<file path="src/rtl/sync_fifo_pkg.sv">
// sync_fifo_pkg: shared occupancy type and constants for the sync_fifo read adapter
// Contents: occ_t (read buffer occupancy), RD_LATENCY (FIFO read latency),
//           BUF_DEPTH (read buffer slots).
package sync_fifo_pkg;
    typedef enum logic [1:0] {OCC_EMPTY = 2'd0, OCC_ONE = 2'd1, OCC_TWO = 2'd2} occ_t;
    localparam int RD_LATENCY = 1;
    localparam int BUF_DEPTH  = 2;
endpackage

</file>
<file path="src/rtl/fifo_rd_skid.sv">
// fifo_rd_skid: 2-slot output buffer turning registered FIFO reads into a valid/ready stream
// Ports: clk, rst_n (async active-low); wr_en/wr_data = FIFO word arriving this cycle;
//        m_valid/m_ready/m_data = downstream stream; occ_next = occupancy after this edge.
module fifo_rd_skid
    import sync_fifo_pkg::*;
#(
    parameter int WIDTH = 16
) (
    input  logic             clk,
    input  logic             rst_n,
    input  logic             wr_en,
    input  logic [WIDTH-1:0] wr_data,
    input  logic             m_ready,
    output logic             m_valid,
    output logic [WIDTH-1:0] m_data,
    output logic [1:0]       occ_next
);
    occ_t             occ_q;
    logic [WIDTH-1:0] slot0, slot1;
    logic             pop;
    logic [1:0]       idx;

    assign m_valid  = occ_q != OCC_EMPTY;
    assign m_data   = slot0;
    assign pop      = m_valid && m_ready;
    assign occ_next = occ_q + {1'b0, wr_en} - {1'b0, pop};
    // Arriving word lands behind whatever survives this edge's pop.
    assign idx      = occ_q - {1'b0, pop};

    always_ff @(posedge clk or negedge rst_n) begin
        if (!rst_n) begin
            occ_q <= OCC_EMPTY;
            slot0 <= '0;
            slot1 <= '0;
        end else begin
            occ_q <= occ_t'(occ_next);
            slot0 <= (wr_en && idx == 2'd0) ? wr_data : pop ? slot1 : slot0;
            slot1 <= (wr_en && idx == 2'd1) ? wr_data : slot1;
        end
    end
endmodule

</file>
<file path="src/rtl/sync_fifo_reader.sv">
// sync_fifo_reader: drains a sync_fifo registered read port into a valid/ready stream
// Ports: clk, rst_n (async active-low); fifo_empty/fifo_rdata/fifo_read_en = FIFO read side;
//        m_valid/m_ready/m_data = downstream stream;
//        rd_count = delivered-word counter, present only when SYNC_FIFO_RD_CNT_EN is defined.
module sync_fifo_reader
    import sync_fifo_pkg::*;
#(
    parameter int WIDTH = 16
) (
    input  logic             clk,
    input  logic             rst_n,
    input  logic             fifo_empty,
    input  logic [WIDTH-1:0] fifo_rdata,
    output logic             fifo_read_en,
    output logic             m_valid,
    input  logic             m_ready,
    output logic [WIDTH-1:0] m_data
`ifdef SYNC_FIFO_RD_CNT_EN
    ,
    output logic [31:0]      rd_count
`endif
);
    logic       inflight;
    logic [1:0] occ_next;

    fifo_rd_skid #(.WIDTH(WIDTH)) u_skid (
        .clk     (clk),
        .rst_n   (rst_n),
        .wr_en   (inflight),
        .wr_data (fifo_rdata),
        .m_ready (m_ready),
        .m_valid (m_valid),
        .m_data  (m_data),
        .occ_next(occ_next)
    );

    // Issue only if the word can still fit once it lands; rst_n gates it so no read leaks out during reset.
    assign fifo_read_en = rst_n && !fifo_empty && occ_next < 2'(BUF_DEPTH);

    always_ff @(posedge clk or negedge rst_n) begin
        if (!rst_n) inflight <= 1'b0;
        else        inflight <= fifo_read_en;
    end

`ifdef SYNC_FIFO_RD_CNT_EN
    always_ff @(posedge clk or negedge rst_n) begin
        if (!rst_n)                  rd_count <= '0;
        else if (m_valid && m_ready) rd_count <= rd_count + 32'd1;
    end
`endif
endmodule
</file>
<file path="config.mk">
export PLATFORM = ihp-sg13g2
export DESIGN_NAME = sync_fifo_reader
export DESIGN_NICKNAME = d
export VERILOG_FILES = /design/src/rtl/sync_fifo_pkg.sv /design/src/rtl/fifo_rd_skid.sv /design/src/rtl/sync_fifo_reader.sv
export SDC_FILE = /design/constraint.sdc
export NUM_CORES = 1
export LEC_CHECK = 0
export BUFFER_PORTS_ARGS = -buffer_cell sg13g2_buf_2
export CAP_MARGIN = 20
export CORE_MARGIN = 20
export CORE_UTILIZATION = 40
export CTS_CLUSTER_DIAMETER = 40
export DETAILED_ROUTE_END_ITERATION = 10
export GPL_ROUTABILITY_DRIVEN = 0
export GPL_TIMING_DRIVEN = 1
export PLACE_DENSITY = 0.67
export SETUP_SLACK_MARGIN = 0.5
export SYNTH_ARGS = -nofsm -noshare
export SYNTH_HDL_FRONTEND = slang
export SYNTH_SLANG_ARGS = --single-unit
</file>
<file path="constraint.sdc">
create_clock -name clk -period 1.35 [get_ports clk]
set_input_delay 0.27 -clock clk [delete_from_list [all_inputs] [get_ports clk]]
set_output_delay 0.27 -clock clk [all_outputs]
set_load 0.05 [all_outputs]
</file>
Word level (Yosys, flattened, before mapping)
Index checks and enable logic that the tools add are counted.
Widths: inputs -> output; s select.
Cells by class
  mux-type cells: 2
  $lt $le $gt $ge: 1
  eq/ne operators: 1
  reduce and logical (&&, ||, !) cells: 9
  add/subtract/negate cells: 3
Operators with widths (number)
  $mux 16: 2
  $logic_and 1x1->1: 5
  $reduce_bool 2->1: 2
  $sub 2x1->2: 2
  $add 2x1->2: 1
  $eq 2x1->1 const B: 1
  $logic_not 2->1: 1
  $lt 2x2->1 const B: 1
  $logic_not 1->1: 1
Word-level totals
  register bits after elaboration: 35
  input bits: 20

Longest topological paths before layout
Gate-level depths: netlist of run 1.
  depth in word-level cells: 6
  depth in mapped cells: 5
  gate-level depth less buffers: 3

Hierarchy
Synthesis of run 1 repeated with hierarchy kept, for this count alone.
Unflattened totals
  cell total of the unflattened synthesis: 108
  area total of the unflattened synthesis: 2926.6 sq um
Modules (own cells, without submodules)
  fifo_rd_skid: cells an instance 105, times used 1, area each 2854.0 sq um
  sync_fifo_reader: cells an instance 3, times used 1, area each 72.6 sq um

Least setup slack after synthesis of run 1
No wires, ideal clock.
  kind: input-to-output
  start: input m_ready
  end: output fifo_read_en
  buffers on the path: 0
  data required time: 1080 ps
  arrival time: 868 ps
  setup slack: 212 ps
  cell stages on the path: 3
  path through: nor2b_1 mux2_2 a21oi_1
On the way
  longest elaborated chain between the ends: 4
Ends and longest elaborated chain
  start, declared: RTL line sync_fifo_reader.sv:16  | input logic m_ready,
  $logic_and 1x1->1: RTL line fifo_rd_skid.sv:25  | assign pop = m_valid && m_ready;
  $sub 2x1->2: RTL line fifo_rd_skid.sv:26  | assign occ_next = occ_q + {1'b0, wr_en} - {1'b0, pop};
  $lt 2x2->1: RTL line sync_fifo_reader.sv:38  | assign fifo_read_en = rst_n && !fifo_empty && occ_next < 2'(BUF_DEPTH);
  $logic_and 1x1->1: RTL line sync_fifo_reader.sv:38
  end, declared: RTL line sync_fifo_reader.sv:14  | output logic fifo_read_en,
No other way between the ends.

Worst setup path in the final report of run 1
  start: register inflight
  end: output fifo_read_en
On the way
  longest elaborated chain between the ends: 4
Ends and longest elaborated chain
  start, declared: RTL line sync_fifo_reader.sv:23  | logic inflight;
  start signal, assigned: RTL line sync_fifo_reader.sv:42  | else inflight <= fifo_read_en;
  $add 2x1->2: RTL line fifo_rd_skid.sv:26
  $sub 2x1->2: RTL line fifo_rd_skid.sv:26
  $lt 2x2->1: RTL line sync_fifo_reader.sv:38
  $logic_and 1x1->1: RTL line sync_fifo_reader.sv:38
No other way between the ends.

==> results.txt, run 1 <==
----------------------------------------------------
[Placement]
  Half-perimeter wire length after placement ... 3870 µm
  Placed cell area ... 0.00323 mm²
  Total of buffers placed on input and output ports ... 37
  Post-Place Worst Slack ... 154 ps

[Synthesis]
  Area leader, netlist ... sg13g2_dfrbpq_1
  Register bit count reported by yosys ... 35
  Instance count of the mapped netlist ... about 110
  Post-synth top area share ... 58.2%
  Share of the yosys chip area belonging to registers ... about three fifths
  Mapped Area ... 0.00295 mm²
  Post-synth net total ... between 100 and 150
  Synthesis warning total ... 1
  Average instance area after synthesis ... between 20 and 30 µm²
  Leading post-synthesis cells by cell area ... sg13g2_dfrbpq_1 (58%), sg13g2_mux2_1 (26%), sg13g2_mux2_2 (4.7%), sg13g2_buf_16 (3.1%), sg13g2_buf_4 (1.5%)
  Netlist cell types ... 17

[Clock network]
  H-Tree Level Count ... 3
  Register clock-pin slew on the reported worst setup and hold paths ... 40 ps
  # hold bufs at CTS ... 0
  Total CTS buffers ... 9
  Max Buffers Root-to-Sink ... 2
  Master cell of the clock root buffer ... sg13g2_buf_4
  Latest clock arrival within the worst-skew pair ... 220 ps
  Sinks on the clock net ... 35
  Clock tree from TritonCTS ... built

[Setup path]
  Type of element capturing the critical path ... primary output
  CP Data Arrival Time ... 910 ps
  Worst stage delay on the critical path ... 200 ps
  Buffer and inverter count on the worst path ... 1
  Critical path launch point type ... register
  Kind of critical path ... reg2out
  Worst-path cell chain ... nor2b_2 > mux2_2 > a21oi_2 > buf_8
  Slowest cell on the critical path ... sg13g2_mux2_2
  Gate family responsible for the most delay along the worst path ... multiplexers
  Critical path peak fanout ... 3
  Endpoint required time on the critical path ... 1080 ps

[Timing]
  Setup violation total in the final timing report ... 0
  Period minus WS final ... 1180 ps
  RSZ-0062 raised after global routing ... yes
  Transition at the pin with the smallest max-transition slack ... approximately 220 ps
  Max transition margin ... between 90% and 100%
  Portion of the clock cycle consumed by the worst path in the final layout ... 87.4%
  Clk_skew ... about 5.6 ps
  Number of pins exceeding their max-slew limit in the final report ... 0
  Max-fanout violation count ... 0
  Aggregate negative setup slack ... 0 ps
  Worst setup margin ... between 150 and 200 ps
  Final count of hold timing violations ... 0
  Max Clk Rate ... 848 MHz
  Post-Route Hold Slack ... 242 ps

[Drt]
  Routed Metal2 length ... 3240 µm
  Total via count after detailed routing ... 1060
  Total Routed Length ... 5480 µm
  DR WL/cell ... 29.5 µm
  Number of design rule violations left after detail routing ... 0
  Metal4 wire length ... 80 µm
  Average via count per standard cell ... 5.70
  DR iter-0 viols ... 73
  Antenna Violating Nets Remaining ... 0
  First drt pass iteration count ... 4
  Highest layer used for signal routing ... Metal4
  Routed length on Metal3 ... around 2200 µm

[Die]
  Core box area ... 0.00678 mm²
  Placement Rows ... 21
  Effective utilization at floorplan ... 43.4%
  X dimension of the die ... 126 µm
  Tapcell Cnt ... 0
  Ports placed on the boundary ... 38
  Area of the die ... 0.0158 mm²
  Height of the die ... about 130 µm

[Global route]
  Global-route wire length before repair ... roughly 8500 µm
  Number of global-route vias before repair ... roughly 1200
  Initial antenna violation count ... 0
  Global route overflow ... 0
  Overall fraction of global-route tracks in use ... 5.06%
  Largest net degree at the start of global routing ... 9

[Job]
  Count of max-cap constraint violations ... 0

[Power and ir drop]
  Pwr Density ... 1120 mW/mm²
  Peak supply drop ... 4.75 mV
  Total leakage power ... roughly 220 nW

[Cells and area]
  # diodes ... 0
  Final Instance Area ... 0.00393 mm²
  Most common cell after layout, fill and taps aside ... sg13g2_mux2_1
  Top library cells by usage in the layout, fill and taps aside ... sg13g2_mux2_1 (42), sg13g2_buf_2 (27), sg13g2_dfrbpq_1 (26)
  Proportion of layout cells with a drive suffix above 1 ... 44.1%
  Net count reported at finish ... roughly 200
  Layout Area Growth over Synthesis ... 33.5%

[Run status]
  Status ... complete, no violations

[Worst hold path]
  Min-delay worst type ... in2reg

----------------------------------------------------
power by group:
part / switching (mW) / internal, mW / total [mW]
sequential: 0.207 / 2.07 / 2.27
combinational: 0.662 / 0.927 / 1.59
clock: 0.255 / 0.272 / 0.527
total: 1.12 / 3.27 / 4.39
stage by stage:
| step | cells | power, mW | util (%) |
|---|---|---|---|
| after global routing | 186 | 4.56 | 58.0 |
| after detailed placement | 150 | 3.43 | 47.6 |
| final | 186 | 4.39 | 58.0 |
| after global placement | 150 | 3.40 | 47.6 |
| after CTS | 183 | 4.11 | 54.4 |
| after floorplan | 107 | 3.11 | - |
what timing repair did:
action                                  in CTS  in global routing
endpoints found under the setup margin      37                 49
setup buffers                               17                  3
pin swaps                                    3                  2
gates resized for setup                     32                 36
metal layers:
layer   up-vias  track usage, %
Metal1      564               -
Metal2      485            13.6
Metal4        0           0.149
Metal3       11            7.34
Metal5        -               0
sequential cells by signal, indices dropped and copies added, names as in the netlist:
| register | flops |
|---|---|
| u_skid.occ_q | 2 |
| u_skid.slot1 | 16 |
| inflight | 1 |
| u_skid.m_data | 16 |
synthesized netlist by cell type:
cell and instances:
sg13g2_mux2_1 42, sg13g2_dfrbpq_1 35, sg13g2_mux2_2 7, sg13g2_buf_4 3
sg13g2_nand2b_1 3, sg13g2_a21oi_1 2, sg13g2_and2_1 2, sg13g2_buf_16 2
sg13g2_nor2b_1 2, sg13g2_nor2b_2 2, sg13g2_a21o_1 1, sg13g2_a22oi_1 1
sg13g2_buf_8 1, sg13g2_nand2_1 1, sg13g2_o21ai_1 1, sg13g2_or2_2 1
sg13g2_xnor2_1 1
logic make-up (layout without fill, tap and decap cells):
kind of cell	after synthesis	in the layout	synth area share, %
compound gates	5	5	1.72
xor+xnor	1	1	0.493
buf+inv	6	85	5.36
flops	35	35	58.2
mux	49	49	30.6
simple gates	11	11	3.63
final cells by class:
cell class                      instances  area, µm²
Timing Repair Buffer                   69        942
Fill cell                             330       2850
Clock buffer                           11        145
Sequential cell                        35       1730
Multi-Input combinational cell         66       1090
Clock inverter                          5       27.2
path summary, 6_finish.rpt:
check / slack, ps / cells past startpoint / to / from
worst max-delay path: 170 / 4 / fifo_read_en / inflight
max in group asynchronous: 620 / 3 / u_skid.slot1[15] / rst_n
worst min register to register: 320 / 1 / u_skid.slot1[9] / u_skid.slot1[9]
worst max register to register: 200 / 8 / u_skid.slot1[7] / u_skid.occ_q[1]
worst min-delay path: 240 / 2 / u_skid.slot1[12] / fifo_rdata[12]
min in group asynchronous: 280 / 1 / u_skid.slot1[12] / rst_n
(Power assumes the default switching activity.)
==> inputs of run 2 (changes only) <==
--- a/config.mk
+++ b/config.mk
@@ -5,6 +5,7 @@
 export SDC_FILE = /design/constraint.sdc
 export NUM_CORES = 1
 export LEC_CHECK = 0
+export ABC_AREA = 1
 export BUFFER_PORTS_ARGS = -buffer_cell sg13g2_buf_2
 export CAP_MARGIN = 20
 export CORE_MARGIN = 20
@@ -13,7 +14,7 @@
 export DETAILED_ROUTE_END_ITERATION = 10
 export GPL_ROUTABILITY_DRIVEN = 0
 export GPL_TIMING_DRIVEN = 1
-export PLACE_DENSITY = 0.67
+export PLACE_DENSITY = 0.66
 export SETUP_SLACK_MARGIN = 0.5
 export SYNTH_ARGS = -nofsm -noshare
 export SYNTH_HDL_FRONTEND = slang
==> run 2 against run 1 <==
Effect of this change:
- global-route usage increased by 0.25 points
- sequential power about the same
- utilization is 0.62 points lower
- cell count grew 47%
==> results.txt, run 2 <==
----------------------------------------------------
[Cells and area]
  Layout Area Growth over Synthesis ... 37.4%
  Top library cells by usage in the layout, fill and taps aside ... sg13g2_nand2_2 (36), sg13g2_nand2_1 (34), sg13g2_nor2b_1 (29), sg13g2_dfrbpq_1 (29), sg13g2_buf_2 (26)
  # diodes ... 0 (unchanged)
  Most common cell after layout, fill and taps aside ... sg13g2_nand2_2
  Proportion of layout cells with a drive suffix above 1 ... 45.6% (+1.5 points)
  Final instance count without filler cells ... 274 (+47%)
  Filler Cells Inserted ... 408 (+24%)
  Net count reported at finish ... 289 (+44%)

[Drt]
  Total via count after detailed routing ... 1487 (+40%)
  DR iter-0 viols ... 65 (-11%)
  Number of design rule violations left after detail routing ... 0 (unchanged)
  Total Routed Length ... 6330 µm (+16%)
  Average via count per standard cell ... 5.43 (-4.8%)
  DR WL/cell ... 23.1 µm (-22%)
  First drt pass iteration count ... 4 (unchanged)
  Antenna Violating Nets Remaining ... 0 (unchanged)

[Die]
  Ports placed on the boundary ... 38 (unchanged)
  X dimension of the die ... 130 µm (+3.5%)
  Height of the die ... 130 µm (+3.5%)
  Effective utilization at floorplan ... 41.8% (-1.7 points)
  Placement Rows ... 23 (+9.5%)
  Core box area ... 0.00780 mm² (+15%)
  Tapcell Cnt ... 0 (unchanged)
  Area of the die ... 0.0170 mm² (+7.2%)

[Setup path]
  Worst r2r path cells ... 10 (+2)
  Critical path launch point type ... register
  Type of element capturing the critical path ... primary output
  Crit Reg-Reg Startpoint ... u_skid.occ_q[0]
  Worst stage delay on the critical path ... 200 ps (about the same)
  Worst r2r dst ... u_skid.slot1[1]
  Endpoint required time on the critical path ... 1080 ps (about the same)
  CP Data Arrival Time ... 950 ps (+40 ps)
  Kind of critical path ... reg2out
  Worst-path cell chain ... inv_1 > a21oi_2 > inv_4 > nand3_1 > nand2_2 > nor2b_2 > buf_8
  Critical path peak fanout ... 7 (+4)
  Slowest cell on the critical path ... sg13g2_dfrbpq_2
  Register-to-register path setup slack ... 290 ps (+90 ps)

[Clock network]
  Register clock-pin slew on the reported worst setup and hold paths ... 40 ps (about the same)
  H-Tree Level Count ... 3 (unchanged)
  Total CTS buffers ... 9 (unchanged)
  Sinks on the clock net ... 35 (unchanged)
  Clock tree from TritonCTS ... built
  # hold bufs at CTS ... 0 (unchanged)
  Latest clock arrival within the worst-skew pair ... 230 ps (about the same)
  Master cell of the clock root buffer ... sg13g2_buf_4
  Max Buffers Root-to-Sink ... 2 (unchanged)

[Worst hold path]
  Terminating pin of the worst hold path ... u_skid.slot1[3]
  HP Start ... fifo_rdata[3]
  Min-delay worst type ... in2reg
  Worst hold path stage count ... 3 (+1)

[Placement]
  Cell count after placement ... 245 (+63%)
  Total of buffers placed on input and output ports ... 37 (unchanged)
  Half-perimeter wire length after placement ... 4700 µm (+21%)
  Post-Place Worst Slack ... 149 ps (-5.36 ps)

[Synthesis]
  Synthesis warning total ... 1 (unchanged)
  Leading post-synthesis cells by cell area ... sg13g2_dfrbpq_1 (53%), sg13g2_nand2_2 (11%), sg13g2_nor2b_1 (9.5%), sg13g2_nand2_1 (8.2%), sg13g2_nand4_1 (5.3%)
  Most used DFF post-synth ... sg13g2_dfrbpq_1
  Post-synth net total ... 216 (+70%)
  Most frequent cells after synthesis ... sg13g2_nand2_1 (37), sg13g2_dfrbpq_1 (35), sg13g2_nor2b_1 (34), sg13g2_nand2_2 (33)
  Post-synth top area share ... 52.6% (-5.6 points)
  Average instance area after synthesis ... 16.6 µm² (-40%)
  Register bit count reported by yosys ... 35 (unchanged)
  Mapped Area ... 0.00326 mm² (+11%)
  Netlist cell types ... 18 (+1)
  Share of the yosys chip area belonging to registers ... 52.6% (-5.6 points)
  Most common cell in the netlist ... sg13g2_nand2_1
  Area leader, netlist ... sg13g2_dfrbpq_1
  Instance count of the mapped netlist ... 196 (+83%)

[Timing]
  Max transition margin ... 91.0% (-0.11 points)
  Portion of the clock cycle consumed by the worst path in the final layout ... 90.6% (+3.2 points)
  Setup violation total in the final timing report ... 0 (unchanged)
  Worst setup margin ... 127 ps (-43.1 ps)
  Period minus WS final ... 1220 ps (+43.1 ps)
  Transition at the pin with the smallest max-transition slack ... 225 ps (+2.66 ps)
  Aggregate negative setup slack ... 0 ps (unchanged)
  Max Clk Rate ... 818 MHz (-3.5%)
  Number of pins exceeding their max-slew limit in the final report ... 0 (unchanged)
  Clk_skew ... 7.29 ps (+1.66 ps)
  Max-fanout violation count ... 0 (unchanged)
  Final count of hold timing violations ... 0 (unchanged)
  RSZ-0062 raised after global routing ... yes

[Power and ir drop]
  Pwr Density ... 1090 mW/mm² (-1.9%)
  Total leakage power ... 250 nW (+15%)
  Peak supply drop ... 9.81 mV (+110%)
  Overall Power ... 4.90 mW (+12%)

[Global route]
  Number of global-route vias before repair ... 1592 (+31%)
  Global-route wire length before repair ... 10000 µm (+19%)
  Largest net degree at the start of global routing ... 9 (unchanged)
  Initial antenna violation count ... 0 (unchanged)
  Overall fraction of global-route tracks in use ... 5.31% (+0.25 points)
  Global route overflow ... 0 (unchanged)

[Job]
  Count of max-cap constraint violations ... 0 (unchanged)

[Run status]
  Status ... complete, no violations

----------------------------------------------------
run 2: cell families after synthesis:
family                 Yosys count  share of synthesized area (%)
XOR/XNOR                         1                          0.445
AO/OA/AOI/OAI                   17                           4.90
flip-flops                      35                           52.6
buffers and inverters           18                           6.63
AND/OR/NAND/NOR                125                           35.4
run 2: final cells by class:
type | instances | area [µm²] | area share [%]
multi-input cells | 143 | 1380 | 30.8
clock buffers | 11 | 145 | 3.24
inverters | 5 | 49.0 | 1.09
flip-flops and latches | 35 | 1730 | 38.5
clock inverters | 5 | 27.2 | 0.608
repair buffers | 75 | 1150 | 25.7
run 2: worst max path at each step:
stage	from	to	depth (start not counted)	slack, ps
detailed placement	m_ready	fifo_read_en	8	150
CTS	u_skid.occ_q[0]	fifo_read_en	8	120
floorplan	m_ready	fifo_read_en	6	260
finish	u_skid.occ_q[1]	fifo_read_en	7	130
global route	u_skid.occ_q[1]	fifo_read_en	7	40
global placement	m_ready	fifo_read_en	8	160
run 2: stage by stage:
step	area (µm²)	util, %	hold WS, ps
2_1_floorplan	3280	-	263
3_3_place_gp	3620	46.4	275
3_5_place_dp	3620	46.4	278
4_1_cts	4080	52.2	224
5_1_grt	4480	57.4	216
6_report	4480	57.4	225
run 2: critical path: cells and delay by family, from the launching register on:
family                 cells  cell delay (ps)
DFF                        1              200
buffers and inverters      3              220
and+or+nand+nor            3              200
AOI/OAI and AO/OA          1              110
run 2: repair_timing:
item	in CTS	in global routing
pin swaps	4	15
gates resized for setup	41	54
setup endpoints to repair	42	51
setup buffers	9	4
run 2: per-layer routing:
metal	global-route usage, %	up-vias	routed length, µm
Metal1	-	811	-
Metal2	13.7	664	3450
Metal3	8.27	12	2820
Metal4	0	0	60
Metal5	0	-	0
run 2: where the power goes:
part / switching, mW / total (mW) / internal, mW
Combinational: 0.965 / 2.08 / 1.12
Sequential: 0.213 / 2.29 / 2.07
Clock: 0.262 / 0.535 / 0.272
